### config.mk
export PLATFORM = ihp-sg13g2
export DESIGN_NAME = stall_flush_controller
export DESIGN_NICKNAME = d
export VERILOG_FILES = /design/src/rtl/stall_flush_controller.sv
export SDC_FILE = /design/constraint.sdc
export NUM_CORES = 1
export LEC_CHECK = 0
export BUFFER_PORTS_ARGS = -buffer_cell sg13g2_buf_2
export CAP_MARGIN = 10
export CORE_AREA = 18 18 81 84
export CTS_BUF_LIST = sg13g2_buf_8
export CTS_CLUSTER_DIAMETER = 150
export DETAILED_ROUTE_END_ITERATION = 10
export DIE_AREA = 0 0 99 102
export SLEW_MARGIN = 10
export SYNTH_ARGS = -nofsm -noshare
export SYNTH_HDL_FRONTEND = slang
export SYNTH_SLANG_ARGS = --single-unit
### constraint.sdc
create_clock -name clk -period 2.5 [get_ports clk]
set_clock_uncertainty 0.15 [all_clocks]
set_input_delay 0.375 -clock clk [delete_from_list [all_inputs] [get_ports clk]]
set_output_delay 0.375 -clock clk [all_outputs]
set_load 0.05 [all_outputs]
### src/rtl/stall_flush_controller.sv
// Pipeline hazard controller: load-use, jump, mispredict and mul/div stalls/flushes.
// Optional perf counters (stall_cycles, flush_events) exist only when HAZARD_PERF_CNT_EN is defined.
module stall_flush_controller #(
  parameter int MULDIV_MAX_WAIT = 40
) (
  input  logic        clk,
  input  logic        rst,
  input  logic        hzd_exe_to_id_A,
  input  logic        hzd_mem_to_exe_A,
  input  logic        hzd_mem_to_exe_B,
  input  logic        id_jump_taken,
  input  logic        exe_branch_mispredict,
  input  logic        exe_muldiv_start,
  input  logic        exe_muldiv_done,
  output logic        if_stall,
  output logic        id_stall,
  output logic        exe_stall,
  output logic        id_flush,
  output logic        exe_flush,
  output logic        mem_flush,
  output logic        replay_A,
  output logic        replay_B,
  output logic        muldiv_timeout,
  output logic [1:0]  fsm_state
`ifdef HAZARD_PERF_CNT_EN
  ,
  output logic [31:0] stall_cycles,
  output logic [31:0] flush_events
`endif
);

  localparam int WD_W = $clog2(MULDIV_MAX_WAIT + 1);

  typedef enum logic [1:0] {
    IDLE        = 2'd0,
    LOAD_STALL  = 2'd1,
    MULDIV_WAIT = 2'd2
  } state_t;

  state_t            state, state_n;
  logic [WD_W-1:0]   wd_cnt, wd_n;
  logic              replay_a_n, replay_b_n, timeout_set;

  assign fsm_state = state;

  // Mul/div handshake: exe_muldiv_start marks the op's first EXE cycle; exe_muldiv_done
  // marks the cycle its result is valid. Done in the start cycle means no wait at all.
  always_comb begin
    if_stall    = 1'b0;
    id_stall    = 1'b0;
    exe_stall   = 1'b0;
    id_flush    = 1'b0;
    exe_flush   = 1'b0;
    mem_flush   = 1'b0;
    state_n     = state;
    wd_n        = wd_cnt;
    replay_a_n  = 1'b0;
    replay_b_n  = 1'b0;
    timeout_set = 1'b0;
    if (!rst) begin
      case (state)
        MULDIV_WAIT: begin
          state_n = IDLE;
          if (exe_muldiv_done) begin
            state_n = IDLE;
          end else if (wd_cnt == WD_W'(MULDIV_MAX_WAIT)) begin
            timeout_set = 1'b1;
          end else begin
            if_stall  = 1'b1;
            id_stall  = 1'b1;
            exe_stall = 1'b1;
            mem_flush = 1'b1;
            wd_n      = wd_cnt + WD_W'(1);
            state_n   = MULDIV_WAIT;
          end
        end
        default: begin
          state_n = IDLE;
          if (exe_branch_mispredict) begin
            id_flush  = 1'b1;
            exe_flush = 1'b1;
          end else if (state == IDLE) begin
            if (hzd_mem_to_exe_A || hzd_mem_to_exe_B) begin
              if_stall   = 1'b1;
              id_stall   = 1'b1;
              exe_stall  = 1'b1;
              mem_flush  = 1'b1;
              replay_a_n = hzd_mem_to_exe_A;
              replay_b_n = hzd_mem_to_exe_B;
              state_n    = LOAD_STALL;
            end else if (hzd_exe_to_id_A) begin
              if_stall  = 1'b1;
              id_stall  = 1'b1;
              exe_flush = 1'b1;
              state_n   = LOAD_STALL;
            end else if (exe_muldiv_start && !exe_muldiv_done) begin
              if_stall  = 1'b1;
              id_stall  = 1'b1;
              exe_stall = 1'b1;
              mem_flush = 1'b1;
              wd_n      = WD_W'(1);
              state_n   = MULDIV_WAIT;
            end
          end
          // A jump held in ID by a stall is flushed once the stall drops.
          if (id_jump_taken && !id_stall) id_flush = 1'b1;
        end
      endcase
    end
  end

  always_ff @(posedge clk) begin
    if (rst) begin
      state          <= IDLE;
      wd_cnt         <= '0;
      replay_A       <= 1'b0;
      replay_B       <= 1'b0;
      muldiv_timeout <= 1'b0;
    end else begin
      state    <= state_n;
      wd_cnt   <= wd_n;
      replay_A <= replay_a_n;
      replay_B <= replay_b_n;
      if (timeout_set) muldiv_timeout <= 1'b1;
    end
  end

`ifdef HAZARD_PERF_CNT_EN
  always_ff @(posedge clk) begin
    if (rst) begin
      stall_cycles <= '0;
      flush_events <= '0;
    end else begin
      if (if_stall && stall_cycles != 32'hFFFF_FFFF) stall_cycles <= stall_cycles + 32'd1;
      if ((id_flush || exe_flush) && flush_events != 32'hFFFF_FFFF) flush_events <= flush_events + 32'd1;
    end
  end
`endif

endmodule

### ihp-sg13g2_excerpts/config.mk
# From ihp-sg13g2/config.mk (excerpt)
# A value set with ?= is a default, which the design's own settings replace.
export DONT_USE_CELLS += \
sg13g2_lgcp_1 \
sg13g2_sighold \
sg13g2_slgcp_1 \
sg13g2_dfrbp_2
export MIN_ROUTING_LAYER    ?= Metal2
export MAX_ROUTING_LAYER    ?= Metal5
### ihp-sg13g2_excerpts/tech.lef
# From ihp-sg13g2/lef/sg13g2_tech.lef (excerpt)
LAYER Metal2
  TYPE ROUTING ;
  DIRECTION VERTICAL ;
  PITCH 0.48 ;
  WIDTH 0.20 ;
END Metal2
LAYER Metal3
  TYPE ROUTING ;
  DIRECTION HORIZONTAL ;
  PITCH 0.42 ;
  WIDTH 0.20 ;
END Metal3
LAYER Metal4
  TYPE ROUTING ;
  DIRECTION VERTICAL ;
  PITCH 0.48 ;
  WIDTH 0.20 ;
END Metal4
LAYER Metal5
  TYPE ROUTING ;
  DIRECTION HORIZONTAL ;
  PITCH 0.42 ;
  WIDTH 0.20 ;
END Metal5
# From ihp-sg13g2/lef/sg13g2_stdcell.lef (excerpt)
SITE CoreSite
  CLASS CORE ;
  SIZE 0.48 BY 3.78 ;
END CoreSite
### ihp-sg13g2_excerpts/setRC.tcl
# From ihp-sg13g2/setRC.tcl (excerpt)
# Resistance in kohm and capacitance in pF, per um of wire. Final timing uses extracted values instead.
set_layer_rc -layer Metal2 -resistance 2.53519E-03 -capacitance 1.69121E-04
set_layer_rc -layer Metal3 -resistance 1.54329E-03 -capacitance 1.82832E-04
set_layer_rc -layer Metal4 -resistance 6.31424E-04 -capacitance 1.66454E-04
set_layer_rc -layer Metal5 -resistance 6.84051E-04 -capacitance 8.57431E-05
set_wire_rc -signal -resistance 2.07259E-03 -capacitance 1.73072E-04
set_wire_rc -clock -resistance 2.48603E-03 -capacitance 1.44812E-04
### ihp-sg13g2_excerpts/cells.lib
/* An excerpt, not the whole library; the values are those that the flow read. It holds, for a
   selection of cell families, the type with the most total area after synthesis (run 1). It also
   covers part of the worst setup path after layout (run 1). Some of that path's arcs have their
   delay table, with only the index points near the path's slews and loads. Other cells, attributes
   and tables are omitted. */
/* ihp-sg13g2/lib/sg13g2_stdcell_typ_1p20V_25C.lib */
library (sg13g2_stdcell_typ_1p20V_25C) {
  delay_model : table_lookup;
  capacitive_load_unit (1,pf);
  leakage_power_unit : "1pW";
  time_unit : "1ns";
  voltage_unit : "1V";
  nom_temperature : 25;
  nom_voltage : 1.2;
  operating_conditions (sg13g2_stdcell_typ_1p20V_25C) {
    process : 1;
    temperature : 25;
    voltage : 1.2;
  }
  lu_table_template (TIMING_DELAY_7x7ds1) {
    variable_1 : input_net_transition;
    variable_2 : total_output_net_capacitance;
  }
  cell (sg13g2_a21oi_1) {
    area : 9.072;
    cell_leakage_power : 114.477;
    pin (Y) {
      direction : "output";
      function : "!((A1*A2)+B1)";
      timing () {
        related_pin : "A1";
        timing_sense : negative_unate;
        timing_type : combinational;
        cell_rise (TIMING_DELAY_7x7ds1) {
          index_1 ("0.0186, 0.0966");
          index_2 ("0.001, 0.0234, 0.039");
          values ( \
            "0.0469102, 0.178703, 0.268736", \
            "0.0726478, 0.211162, 0.301619" \
          );
        }
      }
    }
    pin (A1) {
      direction : "input";
      capacitance : 0.00301392;
      rise_capacitance : 0.00298592;
      fall_capacitance : 0.00304192;
    }
    pin (A2) {
      direction : "input";
      capacitance : 0.00304949;
      rise_capacitance : 0.00309582;
      fall_capacitance : 0.00300316;
    }
    pin (B1) {
      direction : "input";
      capacitance : 0.00287829;
      rise_capacitance : 0.0029488;
      fall_capacitance : 0.00280779;
    }
  }
  cell (sg13g2_buf_2) {
    area : 9.072;
    pin (X) {
      direction : "output";
      function : "A";
      timing () {
        related_pin : "A";
        timing_sense : positive_unate;
        timing_type : combinational;
        cell_rise (TIMING_DELAY_7x7ds1) {
          index_1 ("0.0186, 0.0966, 0.174, 0.3294");
          index_2 ("0.0468, 0.078");
          values ( \
            "0.126202, 0.169967", \
            "0.164723, 0.20844", \
            "0.190429, 0.234213", \
            "0.229717, 0.272788" \
          );
        }
      }
    }
    pin (A) {
      direction : "input";
      capacitance : 0.00261926;
      rise_capacitance : 0.002663;
      fall_capacitance : 0.00257552;
    }
  }
  cell (sg13g2_dfrbpq_1) {
    area : 48.9888;
    cell_leakage_power : 510.516;
    pin (Q) {
      direction : "output";
      function : "IQ";
      timing () {
        related_pin : "CLK";
        timing_sense : non_unate;
        timing_type : rising_edge;
        cell_fall (TIMING_DELAY_7x7ds1) {
          index_1 ("0.0186, 0.0966");
          index_2 ("0.0234, 0.039");
          values ( \
            "0.209118, 0.243731", \
            "0.246853, 0.281603" \
          );
        }
      }
    }
    pin (CLK) {
      direction : "input";
      capacitance : 0.00276968;
      rise_capacitance : 0.00296935;
      fall_capacitance : 0.00253673;
    }
    pin (D) {
      direction : "input";
      capacitance : 0.00141962;
      rise_capacitance : 0.00140953;
      fall_capacitance : 0.00142972;
    }
    pin (RESET_B) {
      direction : "input";
      capacitance : 0.00508666;
      rise_capacitance : 0.00509659;
      fall_capacitance : 0.00507838;
    }
    ff (IQ,IQN) {
      clear : "RESET_B'";
      clocked_on : "CLK";
      next_state : "D";
    }
  }
  cell (sg13g2_nand2b_1) {
    area : 9.072;
    cell_leakage_power : 128.618;
    pin (Y) {
      direction : "output";
      function : "!(!A_N*B)";
      timing () {
        related_pin : "B";
        timing_sense : negative_unate;
        timing_type : combinational;
        cell_fall (TIMING_DELAY_7x7ds1) {
          index_1 ("0.174, 0.3294");
          index_2 ("0.001, 0.0234");
          values ( \
            "0.0754259, 0.198831", \
            "0.0940075, 0.24977" \
          );
        }
      }
    }
    pin (A_N) {
      direction : "input";
      capacitance : 0.00224218;
      rise_capacitance : 0.0022721;
      fall_capacitance : 0.00221226;
    }
    pin (B) {
      direction : "input";
      capacitance : 0.00302537;
      rise_capacitance : 0.00314371;
      fall_capacitance : 0.00290704;
    }
  }
  cell (sg13g2_nor2_1) {
    area : 7.2576;
    cell_leakage_power : 82.9235;
    pin (Y) {
      direction : "output";
      function : "!(A+B)";
      timing () {
        related_pin : "B";
        timing_sense : negative_unate;
        timing_type : combinational;
        cell_rise (TIMING_DELAY_7x7ds1) {
          index_1 ("0.0186, 0.0966, 0.174");
          index_2 ("0.001, 0.0234");
          values ( \
            "0.0354437, 0.167884", \
            "0.0583183, 0.203188", \
            "0.0706742, 0.236449" \
          );
        }
      }
    }
    pin (A) {
      direction : "input";
      capacitance : 0.00304068;
      rise_capacitance : 0.00301218;
      fall_capacitance : 0.00306918;
    }
    pin (B) {
      direction : "input";
      capacitance : 0.00291906;
      rise_capacitance : 0.00299277;
      fall_capacitance : 0.00284534;
    }
  }
}
* After elaboration in Yosys (flattened, before gate mapping) *
Index checks and enable logic that the tools add are counted.
W data, S select, Z words.

storage, ports and cells
  output and inout port bits = 11
  register bits after elaboration = 11
  logic and storage cells = 74

cells by class
  add/sub/neg operators = 1
  bitwise gates (word level) = 2
  reduce and logical (&&, ||, !) cells = 10
  muxes and demuxes = 49
  equality and inequality tests = 7

operators by type and width
  operator               count
  $mux W6                8
  $mux W1                33
  $mux W2                8
  $reduce_and A7 Y1      1
  $add A6 B1 Y6 const B  1
  $eq A6 B6 Y1 const B   1
  $ne A2 B1 Y1 const B   3
  $reduce_or A5 Y1       1
  $ne A2 B2 Y1 const B   2
  $reduce_bool A2 Y1     2
  $eq A2 B2 Y1 const B   1
  $logic_and A1 B1 Y1    2
  $logic_not A1 Y1       2
  $logic_not A2 Y1       1
  $not A1 Y1             2
  $logic_or A1 B1 Y1     1

* Longest topological paths before layout *
Gate-level depths: netlist (run 1).

  depth after elaboration = 14
  mapped depth = 5

* Worst setup path after synthesis (run 1) *
Ideal clock, no wire load.

  kind = register to output
  from = register state[0] (netlist: fsm_state[0])
  to = output if_stall
  path slack = 611 ps
  stages on the path, launching flop included = 6
  required time = 1,975 ps
  arrival = 1,364 ps
  cells stage by stage = dfrbpq_1 > nand2b_1 > nor2_1 > nand2b_1 > a21oi_1 > buf_1

on the way
  cells in the longest elaborated chain, start to end = 5
  elaborated cells on any way between the ends = 6

RTL lines
  item                    line  source
  start, declared         40    state_t state, state_n;
  start signal, assigned  120   state <= state_n;
  $logic_not A2 Y1        82    end else if (state == IDLE) begin
  $mux W1                 82
  $mux W1                 79    if (exe_branch_mispredict) begin
  $mux W1 (*)             61    case (state)
  $mux W1 (*)             60    if (!rst) begin
  end, declared           15    output logic if_stall,

Mark *: on every way between the ends. The rest lies on a longest branch, timed or not.

* Worst setup path in the final report (run 1) *
Ends and elaborated chain as after synthesis.

* The excerpt's cells in the synthesized netlist (run 1) *
cells by type
  library cell      count  area (um^2)
  dfrbpq_1          11     538.9
  a21oi_1           9      81.6
  nor2_1            11     79.8
  nand2b_1          5      45.4
  other types (21)  56     533.4
  total             92     1,279.1

* Cell delays on the worst setup path of the routed design (run 1) *
Extracted parasitics: loads include the wires, and delays are computed at the effective capacitance, not at the whole load.

launch
  kind = register to output
  clock arrival at the launching flip-flop = 0.1239 ns

arc by arc
  library cell  arc       edge in and out  wire delay to the input (ns)  slew at the input (ns)  load (pF)  cell delay (ns)
  dfrbpq_1      CLK -> Q  rise -> fall     0.0000                        0.0258                  0.0300     0.2270
  nand2b_1      A_N -> Y  fall -> fall     0.0005                        0.0976                  0.0117     0.1413
  nor2_1        B -> Y    fall -> rise     0.0001                        0.0852                  0.0228     0.1938
  nand2b_1      B -> Y    rise -> fall     0.0002                        0.2030                  0.0078     0.1179
  a21oi_1       A1 -> Y   fall -> rise     0.0000                        0.0763                  0.0085     0.1118
  buf_2         A -> X    rise -> rise     0.0001                        0.1007                  0.0546     0.1764

at the end point
  arrival = 1.0942 ns
  required time = 1.9750 ns
  path slack = 0.8808 ns

==> results of run 1 <==
==> synth_stat cells (2+ instances only) <==
library cell,n,share of area (%)
a22oi_1,2,1.7
nand2_1,4,2.3
a21o_1,2,2.0
inv_1,6,2.6
nor3_1,8,5.7
nor2b_1,4,2.8
buf_1,4,2.3
and2_1,4,2.8
a21oi_1,9,6.4
nand3_1,3,2.1
nand2b_1,5,3.5
nand4_1,2,1.7
dfrbpq_1,11,42
o21ai_1,5,3.5
nor2_1,11,6.2
or2_1,3,2.1
==> how the worst max path moves through the flow <==
stage                           from       end  slack, ns  cells after the start
5_1_grt                 fsm_state[0]  if_stall       0.75                      5
3_5_place_dp   exe_branch_mispredict  if_stall       0.92                      6
3_3_place_gp   exe_branch_mispredict  if_stall       0.94                      6
2_1_floorplan           fsm_state[0]  if_stall       0.61                      5
4_1_cts                 fsm_state[0]  if_stall       0.87                      5
6_report                fsm_state[0]  if_stall       0.88                      5
==> sequential cells by signal, summed over array words and instances (netlist names) <==
signal	count
fsm_state	2
muldiv_timeout	1
replay_A	1
replay_B	1
wd_cnt	6
==> final cells by class <==
cell class	count	area share [%]
tie	11	5.034
sequential	11	33.98
timing repair buffer	21	11.78
multi-input combinational	70	42.33
inverter	6	2.059
clock inverter	1	0.3432
clock buffer	3	4.462
==> layer usage <==
metal | track usage, % | routed length [um] | up-vias
Metal5 | 0 | 0 | -
Metal1 | - | - | 378
Metal3 | 5.983 | 1133 | 28
Metal4 | 0.2351 | 123 | 0
Metal2 | 10.95 | 1461 | 320
==> per-stage QoR <==
| step | util [%] | power, mW |
|---|---|---|
| 6_report | 39.55 | 0.4189 |
| 3_3_place_gp | 37.65 | 0.2860 |
| 3_5_place_dp | 37.65 | 0.2862 |
| 4_1_cts | 39.55 | 0.4228 |
| 5_1_grt | 39.55 | 0.4326 |
| 2_1_floorplan | - | 0.2723 |
==> critical path, stage by stage (launching register included) <==
cell,delay (ns)
dfrbpq_1,0.23
nand2b_1,0.14
nor2_1,0.19
nand2b_1,0.12
a21oi_1,0.11
buf_2,0.18
==> power by group <==
part	internal (mW)	switching [mW]
Clock	0.0896	0.0447
Combinational	0.0134	0.0281
Sequential	0.241	0.00149
Total	0.344	0.0744
==> logic make-up after synthesis <==
logic type / after synthesis / synth area share, %
simple gates: 50 / 36.60
buf+inv: 10 / 4.823
compound gates: 20 / 15.88
other cells: 1 / 0.5674
flops: 11 / 42.13
==> results_dict.tcl, run 1 <==
set metrics [dict create \
    status "completed" \
    synth_flop_cell "dfrbpq_1" \
    cp-end-kind "primary output" \
    syn_inst 92 \
    cts_setup_buffers 0 \
    area_growth_pct 23.97 \
    cts_resized 0 \
    clock_latency_ns 0.13 \
    vias_per_cell 5.902 \
    fin_area_mm2 0.001586 \
    row_count 17 \
    drv_fanout 0 \
    hp-class "flip-flop to flip-flop" \
    grt_max_degree 8 \
    r2r_end "wd_cnt[4]" \
    final_common_cell "buf_2" \
    htree_num_levels 1 \
    synth-seq-cells 11 \
    synth-seq-area-share_pct 42.13 \
    hold_violations 0 \
    drive_above_1_share_pct 21.14 \
    yosysWarnings 1 \
    start_util_pct 31.90 \
    cts_tree "done" \
    drt-wirelength-per-cell_um 22.11 \
    post-route-drc-count 0 \
    hold_path_depth 2 \
    fmax_mhz 617.6 \
    finalSetupViolCount 0 \
    ir_worst_vdd_mv 0.7380 \
    dp_cells 119 \
    grt_usage_pct 4.161 \
    ys_types 25 \
    multi_input_area_um2 671.3 \
    grt_overflow 0 \
    die_h_um 102 \
    p_leak_nw 155.7 \
    ff2ff_path_depth 4 \
    wl_um 2719 \
    drtAntennaViolNets 0 \
    cts_buffer_depth 2 \
    cp_max_fo 7 \
    grt_pass1_vias 711 \
    fill_cells 271 \
    finalCritPeriodShare_pct 64.77 \
    gp_congestion 0.5430 \
    rsz0062_at_grt "no" \
    timing.rr.start "fsm_state[1]" \
    antenna_cells 0 \
    startpoint_type "flip-flop" \
    taps 0 \
    critPathKind "flip-flop to primary output" \
    max_cap_viol_count 0 \
    worstMarginPinSlew_ns 0.3939 \
    die-area_mm2 0.01010 \
    fin_nets 133 \
    ios 20 \
    place_area_mm2 0.001510 \
    die_w_um 99 \
    arrival_ns 1.09 \
    first_iter_violations 56 \
    hold_path_end "muldiv_timeout" \
    hpwl_um 2175 \
    ff2ff_setup_slack_ns 1.25 \
    whs_ns 0.1324 \
    pwr_density_cell_mw_per_mm2 264.1 \
    vias 726 \
    port_buffers 19 \
    relSlewSlack_pct 84.29 \
    syn_area_mm2 0.001279 \
    antenna_found_initial 0 \
    numCtsBuffers 3 \
    syn_area_per_cell_um2 13.90 \
    root_buffer "buf_8" \
    finalCriticalPeriod_ns 1.619 \
    drtPass1Iterations 4 \
    path_clk_slew_ns 0.03 \
    critPathRequiredTime_ns 1.98 \
    layout_common_cells "19 x buf_2, 11 x nor2_1, 11 x dfrbpq_1, 11 x tiehi, 9 x a21oi_1" \
    core_mm2 0.004010 \
    final_cells 123 \
    layout_setup_ws_ns 0.8808 \
    worstHoldStart "muldiv_timeout" \
    grt_pass1_wl_um 4543 \
    register_area_um2 538.9 \
    cts.sinks 11 \
    setup_tns_ns 0 \
    hold_buffers 0 \
    slew_viol_final 0 \
    preCtsSetupSlack_ns 0.9192 \
]
(Power assumes the default switching activity.)
==> inputs of run 2 (changes only) <==
==> constraint.sdc (replaced) <==
create_clock -name clk -period 1.4 [get_ports clk]
set_clock_uncertainty 0.15 [all_clocks]
set_input_delay 0.21 -clock clk [delete_from_list [all_inputs] [get_ports clk]]
set_output_delay 0.21 -clock clk [all_outputs]
set_load 0.05 [all_outputs]
==> results_dict.tcl, run 2 (synthesis gave the netlist of run 1 again) <==
set metrics [dict create \
    p_leak_nw 151.6 \
    grt_usage_pct 3.963 \
    switching_share_pct 18.08 \
    drive_above_1_share_pct 25.20 \
    cp_max_fo 7 \
    grt_max_degree 9 \
    place_area_mm2 0.001557 \
    hp-class "input port to flip-flop" \
    post-route-drc-count 0 \
    layout_common_cells "19 x buf_2, 11 x tiehi, 10 x nor2_1" \
    slew_viol_final 0 \
    setup_tns_ns 0 \
    clock_latency_ns 0.13 \
    cts_tree "done" \
    clkPwrFrac_pct 32.2 \
    rsz0062_at_grt "no" \
    cp-end-kind "primary output" \
    status "completed" \
    grt_overflow 0 \
    max_flop_register "wd_cnt" \
    max_cap_viol_count 0 \
    final_common_cell "buf_2" \
    die_w_um 99 \
    vias_per_cell 5.661 \
    cts.sinks 11 \
    die_h_um 102 \
    row_count 17 \
    hold_violations 0 \
    drtPass1Iterations 4 \
    fill_cells 273 \
    finalCriticalPeriod_ns 1.319 \
    area_growth_pct 28.23 \
    pwr_density_cell_mw_per_mm2 458.8 \
    antenna_cells 0 \
    htree_num_levels 1 \
    arrival_ns 0.96 \
    finalSetupViolCount 0 \
    grt_pass1_wl_um 4269 \
    startpoint_type "flip-flop" \
    startpoint "wd_cnt[1]" \
    ios 20 \
    netSwitchingPower_mw 0.1361 \
    wl_um 2637 \
    numCtsBuffers 3 \
    first_iter_violations 78 \
    root_buffer "buf_8" \
    fin_nets 137 \
    drt-wirelength-per-cell_um 20.76 \
    timing.rr.start "fsm_state[1]" \
    core_mm2 0.004010 \
    largest_reg_flops 6 \
    gp_congestion 0.4391 \
    p_int_mw 0.6164 \
    fmax_mhz 758.2 \
    die-area_mm2 0.01010 \
    worstMarginPinSlew_ns 0.2270 \
    start_util_pct 31.90 \
    drtAntennaViolNets 0 \
    finalCritPeriodShare_pct 94.21 \
    dp_cells 123 \
    post-route-util_pct 40.91 \
    ir_worst_vdd_mv 3.548 \
    vias 719 \
    drv_fanout 0 \
    power_frac_comb_pct 10.1 \
    cts_buffer_depth 2 \
    port_buffers 19 \
    fin_area_mm2 0.001640 \
    critPathRequiredTime_ns 1.04 \
    taps 0 \
    relSlewSlack_pct 90.95 \
    grt_pass1_vias 726 \
    p_seq_share_pct 57.7 \
    worstHoldStart "hzd_mem_to_exe_B" \
    whs_ns 0.1037 \
    path_clk_slew_ns 0.03 \
    hpwl_um 2140 \
    critPathKind "flip-flop to primary output" \
    final_cells 127 \
    antenna_found_initial 0 \
]
[run 2: cell count changes in the layout (fill, tap and decap cells not counted)]
cell / change
dfrbpq_2: +2
nor3_1: -1
nor2_2: +1
nor2_1: -1
a21oi_1: -2
dfrbpq_1: -2
a21oi_2: +2
nor3_2: +1
buf_1: +4
[run 2: final timing paths]
check	cells after the start	slack, ns	endpoint
setup / recovery	5	0.08	mem_flush
hold / removal	2	0.10	replay_B
setup reg to reg	4	0.20	wd_cnt[4]
hold reg to reg	2	0.13	muldiv_timeout
[run 2: repair_timing]
action | 4_1_cts | 5_1_grt
setup buffers | 0 | 0
setup endpoints to repair | 0 | 4
gates resized for setup | 0 | 1
hold buffers | 0 | 0
[run 2: power groups by stage]
stage	logic, mW	registers (mW)	clock network (mW)
5_1_grt	0.0830	0.435	0.262
6_report	0.0762	0.434	0.242
3_3_place_gp	0.0757	0.438	0
4_1_cts	0.0763	0.434	0.245
3_5_place_dp	0.0761	0.438	0
2_1_floorplan	0.0497	0.444	0
[run 2: worst max-delay path, cell delays in order (launching register included)]
cell	delay, ns
dfrbpq_1	0.22
or2_1	0.15
nor3_2	0.12
nand2b_1	0.12
a21oi_2	0.07
buf_2	0.14
[run 2: cell type report]
class / count / area (um^2) / share of cell area (%)
clock buffer: 3 / 70.76 / 4.314
clock inverter: 1 / 5.443 / 0.3319
timing repair buffer: 25 / 215.9 / 13.16
sequential: 11 / 542.5 / 33.08
multi-input combinational: 70 / 693.1 / 42.26
tie: 11 / 79.83 / 4.867
inverter: 6 / 32.66 / 1.991
[run 2: metrics by stage]
stage / total power [mW] / setup slack (ns)
2_1_floorplan: 0.4939 / 0.02779
3_3_place_gp: 0.5136 / 0.1931
3_5_place_dp: 0.5141 / 0.1839
4_1_cts: 0.7561 / 0.03829
5_1_grt: 0.7801 / 0.01623
6_report: 0.7526 / 0.08100
[run 2: per-layer routing]
metal | GRT usage [%] | vias to the layer above | wire (um)
Metal5 | 0 | - | 0
Metal4 | 0.3291 | 0 | 108
Metal3 | 6.057 | 19 | 1133
Metal2 | 9.873 | 317 | 1395
Metal1 | - | 383 | -
==> inputs of run 3 (changes only) <==
--- a/config.mk
+++ b/config.mk
@@ -12,6 +12,7 @@
 export CTS_CLUSTER_DIAMETER = 150
 export DETAILED_ROUTE_END_ITERATION = 10
 export DIE_AREA = 0 0 99 102
+export PLACE_DENSITY = 0.61
 export SLEW_MARGIN = 10
 export SYNTH_ARGS = -nofsm -noshare
 export SYNTH_HDL_FRONTEND = slang
==> results_dict.tcl, run 3 (synthesis gave the netlist of run 1 again) <==
set metrics [dict create \
    hp-class "input port to flip-flop" \
    critPathKind "flip-flop to primary output" \
    register_area_um2 542.5 \
    drtAntennaViolNets 0 \
    area_growth_pct 28.37 \
    fill_cells 269 \
    slowest_stage "dfrbpq_1" \
    gp_congestion 0.5188 \
    first_iter_violations 69 \
    cts_tree "done" \
    whs_ns 0.1034 \
    post-route-drc-count 0 \
    die_w_um 99 \
    r2r_end "wd_cnt[4]" \
    antenna_cells 0 \
    critPathRequiredTime_ns 1.04 \
    finalCriticalPeriod_ns 1.340 \
    fin_nets 136 \
    largest_reg_flops 6 \
    pwr_density_cell_mw_per_mm2 456.8 \
    critPathMaxStageDelay_ns 0.22 \
    fmax_mhz 746.2 \
    path_clk_slew_ns 0.03 \
    relSlewSlack_pct 91.96 \
    start_util_pct 31.90 \
    vias 697 \
    die_h_um 102 \
    ff2ff_setup_slack_ns 0.25 \
    htree_num_levels 1 \
    root_buffer "buf_8" \
    path_cells "or2_1 > nor3_1 > nand2b_2 > a21oi_2 > buf_2" \
    cp-end-kind "primary output" \
    drt-wirelength-per-cell_um 20.06 \
    arrival_ns 0.98 \
    metal2Wirelength_um 1358 \
    drive_above_1_share_pct 25.40 \
    grt_usage_pct 3.817 \
    max_cap_viol_count 0 \
    die-area_mm2 0.01010 \
    rsz0062_at_grt "yes" \
    startpoint_type "flip-flop" \
    p_leak_nw 152.2 \
    setup_tns_ns 0 \
    crit_buf_inv 1 \
    slew_viol_final 0 \
    post-route-util_pct 40.95 \
    dr_wl_metal4_um 50 \
    multi_input_area_um2 691.3 \
    row_count 17 \
    vias_per_cell 5.532 \
    cts_setup_buffers 0 \
    port_buffers 19 \
    hpwl_um 2096 \
    worstMarginPinSlew_ns 0.2016 \
    ff2ff_path_depth 4 \
    crit_family "simple AND/OR/NAND/NOR gates" \
    hold_buffers 0 \
    fin_area_mm2 0.001642 \
    cp_max_fo 7 \
    startpoint "wd_cnt[1]" \
    hold_violations 0 \
    drtPass1Iterations 4 \
    drv_fanout 0 \
    ios 20 \
    grt_pass1_vias 689 \
    finalCritPeriodShare_pct 95.72 \
    crit_end "mem_flush" \
    clock_latency_ns 0.12 \
    ir_worst_vdd_mv 1.855 \
    crit_cells 5 \
    grt_max_degree 9 \
    numCtsBuffers 3 \
    final_common_cell "buf_2" \
    layout_common_cells "17 x buf_2, 11 x tiehi, 10 x nor2_1" \
    antenna_found_initial 0 \
    cts_buffer_depth 2 \
    core_mm2 0.004010 \
    worstHoldStart "hzd_mem_to_exe_B" \
    finalSetupViolCount 0 \
    timing.rr.start "fsm_state[1]" \
    wl_metal3_um 1118 \
    max_flop_register "wd_cnt" \
    grt_overflow 0 \
    wl_um 2527 \
    cts.sinks 11 \
    status "completed" \
    taps 0 \
    place_area_mm2 0.001550 \
    grt_pass1_wl_um 4240 \
]
==> run 3: changes by cell type in the layout (fill, tap and decap cells not counted) <==
cell,change
buf_1,-1
buf_2,-2
buf_4,+2
nand2b_1,-1
nand2b_2,+1
nor3_1,+1
nor3_2,-1
==> run 3: timing repair <==
action | 4_1_cts | 5_1_grt
hold endpoints to repair | 0 | 0
resized for setup | 0 | 3
endpoints found under the setup margin | 0 | 4
==> run 3: routing by layer <==
metal   GRT usage, %  part of all wire [%]  vias to the layer above
Metal5             0                     0                        -
Metal4             0                   2.0                        0
Metal3         5.983                    44                       10
Metal2         9.638                    54                      306
Metal1             -                     -                      381
==> run 3: area by class of cell <==
cell class,count,area share [%]
clock buffers,3,4.309
inverters,6,1.989
repair buffers,24,13.37
tie cells,11,4.862
clock inverters,1,0.3315
multi-input cells,70,42.10
flip-flops and latches,11,33.04
==> run 3: power by group <==
part / switching (mW) / total [mW] / internal (mW)
clock network: 0.0778 / 0.238 / 0.160
registers: 0.00266 / 0.434 / 0.432
logic: 0.0518 / 0.0777 / 0.0260
total: 0.132 / 0.750 / 0.618
==> run 3: worst min-delay path by stage <==
stage / cells past startpoint / slack [ns] / end
finish: 2 / 0.10 / replay_B
global route: 2 / 0.10 / replay_A
CTS: 2 / 0.1 / replay_A
detailed placement: 2 / 0.13 / muldiv_timeout
global placement: 2 / 0.13 / muldiv_timeout
floorplan: 1 / 0.15 / replay_A
==> run 3: worst reg2reg max path, stage by stage, from the launching register on <==
cell      delay (ns)
dfrbpq_2        0.20
nor2b_2         0.19
nand2_1         0.21
or4_1           0.23
o21ai_1         0.04
==> run 3: per-stage QoR <==
stage               std cells  total power [mW]  setup WS, ns
floorplan                 102            0.4939       0.02779
finish                    126            0.7500       0.05992
CTS                       126            0.7567       0.04318
global route              126            0.7825      -0.02431
global placement          122            0.5131        0.1913
detailed placement        122            0.5138        0.1914
